File: config.mk
export PLATFORM = asap7
export DESIGN_NAME = array_bank_fill_flat
export DESIGN_NICKNAME = d
export VERILOG_FILES = /design/src/rtl/array_bank_pkg.sv /design/src/rtl/array_bank_if.sv /design/src/rtl/array_sweep_ctrl.sv /design/src/rtl/array_bank_fill.sv /design/src/flat_wrapper.sv
export SDC_FILE = /design/constraint.sdc
export NUM_CORES = 1
export LEC_CHECK = 0
export BUFFER_PORTS_ARGS = -buffer_cell BUFx2_ASAP7_75t_R
export CORE_ASPECT_RATIO = 0.6
export CORE_MARGIN = 1
export CORE_UTILIZATION = 60
export CORNER = WC
export CTS_CLUSTER_SIZE = 10
export DETAILED_ROUTE_END_ITERATION = 10
export HOLD_SLACK_MARGIN = 15.0
export PLACE_DENSITY = 0.83
export SYNTH_ARGS = -nofsm -noshare
export SYNTH_HDL_FRONTEND = slang
export SYNTH_SLANG_ARGS = --single-unit
File: constraint.sdc
# times in ps, capacitances in fF
create_clock -name i_clk -period 636 [get_ports i_clk]
set_input_delay 63.6 -clock i_clk [delete_from_list [all_inputs] [get_ports i_clk]]
set_output_delay 63.6 -clock i_clk [all_outputs]
set_load 1 [all_outputs]
File: src/rtl/array_bank_pkg.sv
// Shared types for the array bank writer: command modes and sweep FSM states.
package array_bank_pkg;

    typedef enum logic [1:0] {
        MODE_BCAST = 2'd0,
        MODE_INDEX = 2'd1,
        MODE_SHIFT = 2'd2,
        MODE_SWEEP = 2'd3
    } mode_e;

    typedef enum logic {
        IDLE,
        SWEEP
    } state_e;

endpackage

File: src/rtl/array_bank_if.sv
// Holds the DEPTH x WIDTH configuration array; the writer drives it via modport P.
interface array_bank_if #(
    parameter int WIDTH = 1,
    parameter int DEPTH = 8
);

    logic [WIDTH-1:0] x [DEPTH];

    modport P (output x);

endinterface

File: src/rtl/array_sweep_ctrl.sv
// Sweep sequencer: walks a wrapping pointer over DEPTH elements, one per cycle,
// and pulses done once the final element has been written.
module array_sweep_ctrl
    import array_bank_pkg::*;
#(
    parameter int DEPTH = 8,
    localparam int IDX_W = $clog2(DEPTH)
) (
    input  logic             clk_i,
    input  logic             rst_ni,
    input  logic             start_i,
    input  logic [IDX_W-1:0] start_idx_i,
    output logic             busy_o,
    output logic             done_o,
    output logic             we_o,
    output logic [IDX_W-1:0] ptr_o
);

    localparam logic [IDX_W-1:0] LAST = IDX_W'(DEPTH - 1);

    state_e           state_q, state_d;
    logic [IDX_W-1:0] ptr_q, ptr_d;
    logic [IDX_W-1:0] cnt_q, cnt_d;
    logic             done_q, done_d;

    always_ff @(posedge clk_i) begin
        if (!rst_ni) begin
            state_q <= IDLE;
            ptr_q   <= '0;
            cnt_q   <= '0;
            done_q  <= 1'b0;
        end else begin
            state_q <= state_d;
            ptr_q   <= ptr_d;
            cnt_q   <= cnt_d;
            done_q  <= done_d;
        end
    end

    // cnt_q counts remaining writes; the write made with cnt_q==0 is the last one.
    always_comb begin
        state_d = state_q;
        ptr_d   = ptr_q;
        cnt_d   = cnt_q;
        done_d  = 1'b0;
        we_o    = 1'b0;
        unique case (state_q)
            IDLE: begin
                if (start_i) begin
                    state_d = SWEEP;
                    ptr_d   = start_idx_i;
                    cnt_d   = LAST;
                end
            end
            SWEEP: begin
                we_o  = 1'b1;
                ptr_d = (ptr_q == LAST) ? '0 : ptr_q + 1'b1;
                cnt_d = cnt_q - 1'b1;
                if (cnt_q == '0) begin
                    state_d = IDLE;
                    done_d  = 1'b1;
                end
            end
            default: state_d = IDLE;
        endcase
    end

    assign busy_o = (state_q == SWEEP);
    assign done_o = done_q;
    assign ptr_o  = ptr_q;

endmodule

File: src/rtl/array_bank_fill.sv
// Command-driven writer for a per-lane configuration array: broadcast, indexed,
// shift and multi-cycle sweep writes behind a valid/ready handshake.
module array_bank_fill
    import array_bank_pkg::*;
#(
    parameter int WIDTH = 1,
    parameter int DEPTH = 8,
    localparam int IDX_W = $clog2(DEPTH)
) (
    input  logic             i_clk,
    input  logic             i_rst_n,
    array_bank_if.P          j,
    input  logic             i_valid,
    output logic             o_ready,
    input  mode_e            i_mode,
    input  logic [IDX_W-1:0] i_idx,
    input  logic [WIDTH-1:0] i_data,
    output logic [WIDTH-1:0] o_a [DEPTH],
    output logic             o_busy,
    output logic             o_done
);

    localparam logic [IDX_W:0] DEPTH_X = (IDX_W + 1)'(DEPTH);

    logic             accept;
    logic             idx_in_range;
    logic             sweep_start;
    logic             sweep_we;
    logic [IDX_W-1:0] start_idx;
    logic [IDX_W-1:0] sweep_ptr;
    logic [WIDTH-1:0] data_q, data_d;

    assign accept       = i_valid && o_ready;
    assign idx_in_range = ({1'b0, i_idx} < DEPTH_X);
    assign sweep_start  = accept && (i_mode == MODE_SWEEP);
    assign start_idx    = idx_in_range ? i_idx : '0;
    assign o_ready      = !o_busy;
    assign data_d       = sweep_start ? i_data : data_q;

    always_ff @(posedge i_clk) begin
        if (!i_rst_n) begin
            data_q <= '0;
        end else begin
            data_q <= data_d;
        end
    end

    array_sweep_ctrl #(
        .DEPTH (DEPTH)
    ) u_sweep (
        .clk_i       (i_clk),
        .rst_ni      (i_rst_n),
        .start_i     (sweep_start),
        .start_idx_i (start_idx),
        .busy_o      (o_busy),
        .done_o      (o_done),
        .we_o        (sweep_we),
        .ptr_o       (sweep_ptr)
    );

    // Sweep writes and accepted commands never coincide: o_ready is low while sweeping.
    always_ff @(posedge i_clk) begin
        if (!i_rst_n) begin
            for (int k = 0; k < DEPTH; k++) begin
                j.x[k] <= '0;
            end
        end else if (sweep_we) begin
            j.x[sweep_ptr] <= data_q;
        end else if (accept) begin
            unique case (i_mode)
                MODE_BCAST: begin
                    for (int k = 0; k < DEPTH; k++) begin
                        j.x[k] <= i_data;
                    end
                end
                MODE_INDEX: begin
                    if (idx_in_range) begin
                        j.x[i_idx] <= i_data;
                    end
                end
                MODE_SHIFT: begin
                    j.x[0] <= i_data;
                    for (int k = 1; k < DEPTH; k++) begin
                        j.x[k] <= j.x[k-1];
                    end
                end
                MODE_SWEEP: begin
                end
                default: begin
                end
            endcase
        end
    end

    assign o_a = j.x;

endmodule

File: src/flat_wrapper.sv
// flat-port wrapper written by rule: the top's interface ports become plain ports
module array_bank_fill_flat import array_bank_pkg::*;
#(
    parameter int WIDTH = 1,
    parameter int DEPTH = 8,
    localparam int IDX_W = $clog2(DEPTH)
)
  (i_clk, i_rst_n, i_valid, o_ready, i_mode, i_idx, i_data, o_a, o_busy, o_done, j_x);
  array_bank_if #(.WIDTH(WIDTH), .DEPTH(DEPTH)) j_i ();
  input  logic i_clk;
  input  logic i_rst_n;
  input  logic i_valid;
  output logic o_ready;
  input  mode_e i_mode;
  input  logic [IDX_W-1:0] i_idx;
  input  logic [WIDTH-1:0] i_data;
  output logic [WIDTH-1:0] o_a[DEPTH];
  output logic o_busy;
  output logic o_done;
  output wire logic [$bits(j_i.x)-1:0] j_x;
  assign j_x = {>>{j_i.x}};
  array_bank_fill #(.WIDTH(WIDTH), .DEPTH(DEPTH)) u_core (.i_clk(i_clk), .i_rst_n(i_rst_n), .j(j_i), .i_valid(i_valid), .o_ready(o_ready), .i_mode(i_mode), .i_idx(i_idx), .i_data(i_data), .o_a(o_a), .o_busy(o_busy), .o_done(o_done));
endmodule
; After elaboration in Yosys (flattened, before gate mapping)
; Index checks and enable logic that the tools add are counted.
[classes]
reduce_logical = 11
n_bitwise = 3
muxes = 19
eq_ne = 5
n_lt_le_gt_ge = 4
addsub = 2
[ops]
columns = cell, n
row1 = $pmux 8 s3, 1
row2 = $bwmux 8, 2
row3 = $mux 8, 2
row4 = $pmux 3 s2, 2
row5 = $mux 3, 3
row6 = $ge 4x4->1 const B, 2
row7 = $lt 4x1->1 const B, 2
row8 = $not 3->4, 2
row9 = $demux 1 s3, 2
row10 = $mux 1, 6
row11 = $eq 2x2->1 const B, 2
row12 = $logic_and 1x1->1, 4
row13 = $reduce_and 2->1, 2
row14 = $reduce_bool 4->1, 1
row15 = $add 3x1->3 const B, 1
row16 = $eq 3x3->1 const B, 1
row17 = $logic_not 3->1, 1
row18 = $sub 3x1->3 const B, 1
row19 = $eq 2x1->1 const B, 1
row20 = $logic_not 2->1, 1
row21 = $ne 2x1->1 const B, 1
row22 = $pmux 1 s2, 1
row23 = $reduce_bool 2->1, 1
row24 = $logic_not 1->1, 1
row25 = $not 1->1, 1
[totals]
reg_bits = 17
output_inout_bits = 19
inputBits = 9

; Depth between registers and ports, before layout
; Gate-level depths: netlist (run 1).
[logic_depth]
word_depth = 9
depth_mapped = 7
mapped_depth_nobuf = 5

; Modules after synthesis
; From an unflattened synthesis (run 1), not the netlist that was laid out.
[hier_totals]
hier_cells = 183
area_unflattened_um2 = 20.558
[modules_own_cells]
columns = module, cells_each, area_each_um2, seq_area_each_um2, n_inst
row1 = array_bank_fill, 136, 14.638, 2.624, 1
row2 = array_sweep_ctrl, 47, 5.919, 2.333, 1

; Worst setup path after synthesis (run 1)
; Ideal clock, no wire load.
[synth_path]
path_type = register to register
from = reg u_core.u_sweep.state_q (netlist: u_core.u_sweep.busy_o)
to = reg u_core.j.x[3] (netlist name)
slack_ps = 296.5
path_stages_with_launch = 7
setup_ps = 28.4
synth_period_minus_slack_ps = 339.5
path_buffers = 1
arrival_time_ps = 311.1
cell_sequence = DFFHQNx1 -> BUFx4f -> NOR2x1 -> AND3x1 -> OR3x1 -> NAND2x1 -> AO22x2
[synth_between]
elab_chain_len = 4
word_cells_on_any_way = 7
[synth_rtl]
columns = element, line
row1 = "start, declared", array_sweep_ctrl.sv:21  ; state_e state_q, state_d;
row2 = "start signal, assigned", array_sweep_ctrl.sv:33  ; state_q <= state_d;
row3 = $logic_not 1->1, array_bank_fill.sv:37  ; assign o_ready = !o_busy;
row4 = $logic_and 1x1->1, array_bank_fill.sv:33  ; assign accept = i_valid && o_ready;
row5 = $reduce_bool 2->1 (no line), n/a
row6 = $reduce_and 2->1 (no line), n/a
; Several ways; a longest one is shown, not always the timed one.
; A chain may end at the register's enable or synchronous reset.

; Final worst setup path (run 1)
[layout_path]
from = reg u_core.u_sweep.state_q (netlist: u_core.u_sweep.busy_o)
to = reg u_core.j.x[4] (netlist name)
[layout_between]
elab_chain_len = 4
word_cells_on_any_way = 7
[layout_rtl]
columns = element, line
row1 = $logic_not 1->1, array_bank_fill.sv:37
row2 = $logic_and 1x1->1, array_bank_fill.sv:33
row3 = $reduce_bool 2->1 (no line), n/a
row4 = $reduce_and 2->1 (no line), n/a
; Several ways; a longest one is shown, not always the timed one.

==> impl_results.md, run 1 <==
* Status: finished clean
* Crit Path Class: register to register
* Crit path DAT at 466 ps
* Worst skew pair latency at 67 ps
* Max VDD drop at 0.677 mV
* P&R area growth vs syn at 7.91%
* Hold Path Sink: u_core.u_sweep.cnt_q[2]
* Final setup TNS at 0 ps
* Cts bufs inserted at 3
* Root Driver: BUFx2
* Yosys reg bits at 17
* RSZ-0062 raised after global routing: false
* DRT Wirelength at 410 µm
* Synth Cell Area at 19.0 µm²
* Worst setup margin at 222 ps
* Slew Viols, Final at 0
* Nets at 189
* Setup Fix Bufs, Post-CTS at 0
* Reg2reg end: u_core.j.x[4]
* Part of the cycle the worst path needs at 0.651
* Die X at 9.26 µm
* Final Non-Filler Cells at 209
* Reg clk slew, reported paths at 47 ps
* Post-synthesis adder-cell area fraction at 0
* GRT Residual Overflow at 0
* Placed Area at 20.2 µm²
* Resized cells post-CTS at 0
* CTS max path bufs at 2
* Worst rel slew slack at 0.424
* Post-synthesis xor/xnor area fraction at 0.00846
* Worst-path cell chain: OA211x2 > OR3x1 > OAI21x1 > AO22x2
* Net Count, Synth at 176
* R2R cell count at 4
* Routed Antenna Nets at 0
* GPL Wtd Cong at 0.518
* Drt first pass iters at 2
* Hold path start: i_rst_n
* F_max at 2410 MHz
* Vias/cell at 7.78
* Via count at 1627
* Hold Path Class: primary input to register
* Hold path depth at 2
* Worst path slowest cell: DFFHQNx1
* Post-layout util at 0.704
* Compound-Gate Fraction of Synth Area at 0.195
* CP required at 688 ps
* Final hold violations at 0
* Crit path launch type: register
* DRC violations left at 0
* Min Tclk post-route at 414 ps
* Slowest cell delay on critical path at 155 ps
* Simple-Gate Fraction of Synth Area at 0.389
* FF-to-FF setup slack at 222 ps
* Site Rows at 15
* Layout cell share with drive strength beyond 1 at 0.330
* Cell area after layout at 20.5 µm²
* Sequential element share of the synthesized area at 0.261
* Largest family of logic cells by synthesized area: simple AND/OR/NAND/NOR gates
* Die Ht at 6.36 µm
* CTS tree: built
* Worst slew pin tran at 184 ps
* DP Worst Slack at 226 ps
* Hold Slack at 51.2 ps
* Filler instances at 169
* # IOs at 28
* Detail Placement HPWL at 322 µm
* Global-route wire length before repair at 665 µm
* Global Route Usage Sum at 0.0864
* Initial core utilization at 0.652
* Pin count of the biggest net entering global routing at 19
* Cell area power density at 2760 nW/µm²
* Wirelength per Cell at 1.96 µm
* Die area at 58.8 µm²
* Worst setup EP type: register
* Sink Count at 17
* Cells after Synth at 167
* Core area at 29.1 µm²
* Placed Cells at 205
* Setup violators final at 0
* Yosys cell types at 31
* LEAKAGE at 261 nW
* Post-Syn Area per Cell at 0.114 µm²
* CTS hold repair buffers at 0
* CP Max Fanout at 15
* Overall power at 56.5 µW
* Detailed Route Iter0 Violations at 25
* ANT cells at 0
* PortBufs at 27
* Max_cap viols at 0
* Clock Skew at 5.65 ps
* Vias in the first global route at 1468
* Yosys Warn Count at 1
* Worst r2r src: u_core.u_sweep.busy_o
* H-Tree Depth at 1
==> cell usage in the layout, fill, tap and decap left out <==
master    instances
BUFx2            31
AND3x1           23
INVx1            17
DFFHQNx1         17
OR3x1            13
NAND2x1           8
OR4x1             8
NOR2x1            7
OA211x2           6
AO21x1            5
INVx2             4
AO22x1            4
OA21x2            4
OAI21x1           4
AO22x2            4
AND5x1            4
AND4x1            3
NOR3x1            3
AOI211x1          2
AND2x4            2
AND2x2            2
OR2x2             2
AND3x4            1
AOI21x1           1
INVx4             1
INVx3             1
XOR2x2            1
AO32x1            1
==> cell families after synthesis <==
| family | after synthesis |
|---|---|
| AND/OR/NAND/NOR | 76 |
| buffers and inverters | 42 |
| AO/OA/AOI/OAI | 31 |
| flip-flops | 17 |
| XOR/XNOR | 1 |
==> power breakdown <==
group / switching [mW] / internal (mW) / leakage [nW]
Clock: 0.00786 / 0.00498 / 3.77
Sequential: 0.00186 / 0.0268 / 45.0
Combinational: 0.00784 / 0.00690 / 212
Total: 0.0176 / 0.0387 / 261
==> how the worst max path moves through the flow <==
stage	to	from	slack (ps)
after floorplan	u_core.j.x[3]	u_core.u_sweep.busy_o	296
after CTS	u_core.j.x[0]	u_core.u_sweep.busy_o	223
after global routing	u_core.j.x[0]	u_core.u_sweep.busy_o	211
after global placement	u_core.j.x[4]	u_core.u_sweep.busy_o	236
after detailed placement	u_core.j.x[4]	u_core.u_sweep.busy_o	226
final	u_core.j.x[4]	u_core.u_sweep.busy_o	222
==> layout make-up <==
cell class                      instances  area [µm²]  area share
Multi-Input combinational cell        108        11.2       0.549
Sequential cell                        17        4.96       0.242
Timing Repair Buffer                   27        1.97      0.0962
Inverter                               23        1.14      0.0556
Tap cell                               30       0.875      0.0427
Clock buffer                            4       0.292      0.0142
==> per-layer routing <==
layer	GRT usage	wire length (µm)
M5	0.0154	10
M6	0	0
M2	0.212	155
M7	0	0
M3	0.161	184
M4	0.0325	60
==> worst max-delay path, delay by kind of cell, from the launching register on <==
| family | cells | cell delay [ps] |
|---|---|---|
| and+or+nand+nor | 1 | 59 |
| AOI/OAI and AO/OA | 3 | 183 |
| DFF | 1 | 155 |
==> flip-flops by register name, summed over array words and instances (netlist names) <==
register	flops
u_core.u_sweep.busy_o	1
u_core.j.x	8
u_core.data_q	1
u_core.u_sweep.done_o	1
u_core.u_sweep.cnt_q	3
u_core.u_sweep.ptr_o	3
==> cells in the mapped netlist (all sizes together) <==
cell type	n	area share
AND2	4	0.025
AND3	24	0.12
AND4	3	0.016
AND5	4	0.025
AO21	5	0.023
AO22	8	0.058
AO32	1	0.0061
AOI21	1	0.0061
AOI211	2	0.018
BUF	19	0.086
DFFHQN	17	0.26
INV	23	0.060
NAND2	8	0.037
NOR2	7	0.032
NOR3	3	0.025
OA21	4	0.022
OA211	6	0.037
OAI21	4	0.025
OR2	2	0.0092
OR3	13	0.060
OR4	8	0.043
XOR2	1	0.0085
(Power assumes the default switching activity.)
==> run 2, diff against run 1 <==
--- a/config.mk
+++ b/config.mk
@@ -8,12 +8,12 @@
 export BUFFER_PORTS_ARGS = -buffer_cell BUFx2_ASAP7_75t_R
 export CORE_ASPECT_RATIO = 0.6
 export CORE_MARGIN = 1
-export CORE_UTILIZATION = 60
+export CORE_UTILIZATION = 50
 export CORNER = WC
 export CTS_CLUSTER_SIZE = 10
 export DETAILED_ROUTE_END_ITERATION = 10
 export HOLD_SLACK_MARGIN = 15.0
-export PLACE_DENSITY = 0.83
+export PLACE_DENSITY = 0.74
 export SYNTH_ARGS = -nofsm -noshare
 export SYNTH_HDL_FRONTEND = slang
 export SYNTH_SLANG_ARGS = --single-unit
==> constraint.sdc (replaced) <==
# times in ps, capacitances in fF
create_clock -name i_clk -period 360 [get_ports i_clk]
set_input_delay 36 -clock i_clk [delete_from_list [all_inputs] [get_ports i_clk]]
set_output_delay 36 -clock i_clk [all_outputs]
set_load 1 [all_outputs]
==> impl_results.md, run 2 (synthesis results as in run 1) <==
* Core area at 36.2 µm² (was 29.1 µm²)
* Die X at 9.95 µm (was 9.26 µm)
* GPL Wtd Cong at 0.562 (was 0.518)
* Slowest cell delay on critical path at 113 ps (was 155 ps)
* GRT Residual Overflow at 0 (unchanged)
* Root Driver: BUFx2 (unchanged)
* Worst path slowest cell: DFFHQNx1 (unchanged)
* Post-layout util at 0.579 (was 0.704)
* Global-route wire length before repair at 660 µm (was 665 µm)
* Setup violators final at 0 (unchanged)
* Number of flip-flops in the largest register at 8 (unchanged)
* Vias in the first global route at 1522 (was 1468)
* CTS tree: built (unchanged)
* CP Max Fanout at 10 (was 15)
* Detail Placement HPWL at 317 µm (was 322 µm)
* Crit Path Class: register to register (unchanged)
* Most frequent cells in the layout: 33 x BUFx2, 23 x AND3x1, 17 x INVx1, 17 x DFFHQNx1, 13 x OR3x1 (was 31 x BUFx2, 23 x AND3x1, 17 x INVx1, 17 x DFFHQNx1, 13 x OR3x1)
* Vias/cell at 7.36 (was 7.78)
* Worst slew pin tran at 94.9 ps (was 184 ps)
* CTS max path bufs at 2 (unchanged)
* Crit path launch type: register (unchanged)
* CTS hold repair buffers at 0 (unchanged)
* Overall power at 107 µW (was 56.5 µW)
* ANT cells at 0 (unchanged)
* Crit-path leading delay family: compound AO/OA/AOI/OAI gates (unchanged)
* Worst rel slew slack at 0.703 (was 0.424)
* P&R area growth vs syn at 10.4% (was 7.91%)
* Cts bufs inserted at 3 (unchanged)
* Slew Viols, Final at 0 (unchanged)
* Routed Antenna Nets at 0 (unchanged)
* Worst setup EP type: register (unchanged)
* LEAKAGE at 268 nW (was 261 nW)
* Placed Area at 20.5 µm² (was 20.2 µm²)
* RSZ-0062 raised after global routing: false (unchanged)
* Detailed Route Iter0 Violations at 33 (was 25)
* FF-to-FF setup slack at 12 ps (was 222 ps)
* Cell area after layout at 20.9 µm² (was 20.5 µm²)
* Worst-path cell chain: OA211x2 > OR3x1 > NAND2x1 > AO22x2 (was OA211x2 > OR3x1 > OAI21x1 > AO22x2)
* Drt first pass iters at 2 (unchanged)
* Reg clk slew, reported paths at 49 ps (was 47 ps)
* CP required at 408 ps (was 688 ps)
* Nets at 192 (was 189)
* Final setup TNS at 0 ps (unchanged)
* Commonest non-fill, non-tap cell in the layout: BUFx2 (unchanged)
* Max_cap viols at 0 (unchanged)
* Layout cell share with drive strength beyond 1 at 0.341 (was 0.330)
* Global Route Usage Sum at 0.0776 (was 0.0864)
* # IOs at 28 (unchanged)
* Via count at 1589 (was 1627)
* Pin count of the biggest net entering global routing at 19 (unchanged)
* Worst path bufs/invs at 0 (unchanged)
* Max VDD drop at 1.72 mV (was 0.677 mV)
* F_max at 2870 MHz (was 2410 MHz)
* H-Tree Depth at 1 (unchanged)
* Resized cells post-CTS at 0 (unchanged)
* Site Rows at 17 (was 15)
* Status: finished clean (unchanged)
* Wirelength per Cell at 1.89 µm (was 1.96 µm)
* Final hold violations at 0 (unchanged)
* Biggest register: u_core.j.x (unchanged)
* DRT Wirelength at 409 µm (was 410 µm)
* Die Ht at 6.77 µm (was 6.36 µm)
* Cell area power density at 5130 nW/µm² (was 2760 nW/µm²)
* Hold Path Class: primary input to register (unchanged)
* Initial core utilization at 0.524 (was 0.652)
* Sink Count at 17 (unchanged)
* Clock Skew at 5.81 ps (was 5.65 ps)
* PortBufs at 27 (unchanged)
* Part of the cycle the worst path needs at 0.967 (was 0.651)
* DRC violations left at 0 (unchanged)
* Setup Fix Bufs, Post-CTS at 0 (unchanged)
* Die area at 67.4 µm² (was 58.8 µm²)
* Worst skew pair latency at 68 ps (was 67 ps)
* Min Tclk post-route at 348 ps (was 414 ps)
* Crit path DAT at 396 ps (was 466 ps)
-- run 2: cell types whose count changed in the layout (fill, tap and decap cells not counted), sizes merged --
cell	delta
BUF	+3
-- run 2: routing by layer --
metal / track usage / vias up / routed length, µm
M1: - / 611 / -
M2: 0.181 / 823 / 165
M3: 0.149 / 133 / 178
M4: 0.0303 / 22 / 49
M5: 0.0144 / 0 / 16
M6: 0 / 0 / 0
M7: 0 / - / 0
-- run 2: final timing paths --
kind	depth (start not counted)	startpoint	to
max	4	u_core.u_sweep.busy_o	u_core.j.x[0]
min	2	i_rst_n	u_core.u_sweep.cnt_q[2]
min reg2reg	2	u_core.data_q	u_core.j.x[4]
max reg2reg	4	u_core.u_sweep.busy_o	u_core.j.x[0]
-- run 2: final cells by class --
type                            count  area, µm²
Sequential cell                    17       4.96
Fill cell                         205       15.3
Clock buffer                        4      0.423
Tap cell                           34      0.991
Timing Repair Buffer               30       2.19
Inverter                           23       1.14
Multi-Input combinational cell    108       11.2
-- run 2: report_power, final --
part,internal [mW],switching (mW)
clock network,0.0158,0.0145
logic,0.0124,0.0142
registers,0.0474,0.00289
total,0.0756,0.0316
-- run 2: metrics by stage --
step                      hold WS (ps)  cells  setup WS, ps
final                             26.0    216          12.0
after floorplan                   38.9    167          20.5
after CTS                         25.6    216          14.2
after detailed placement           105    212          20.1
after global routing              25.2    216          3.70
after global placement             103    212          27.5
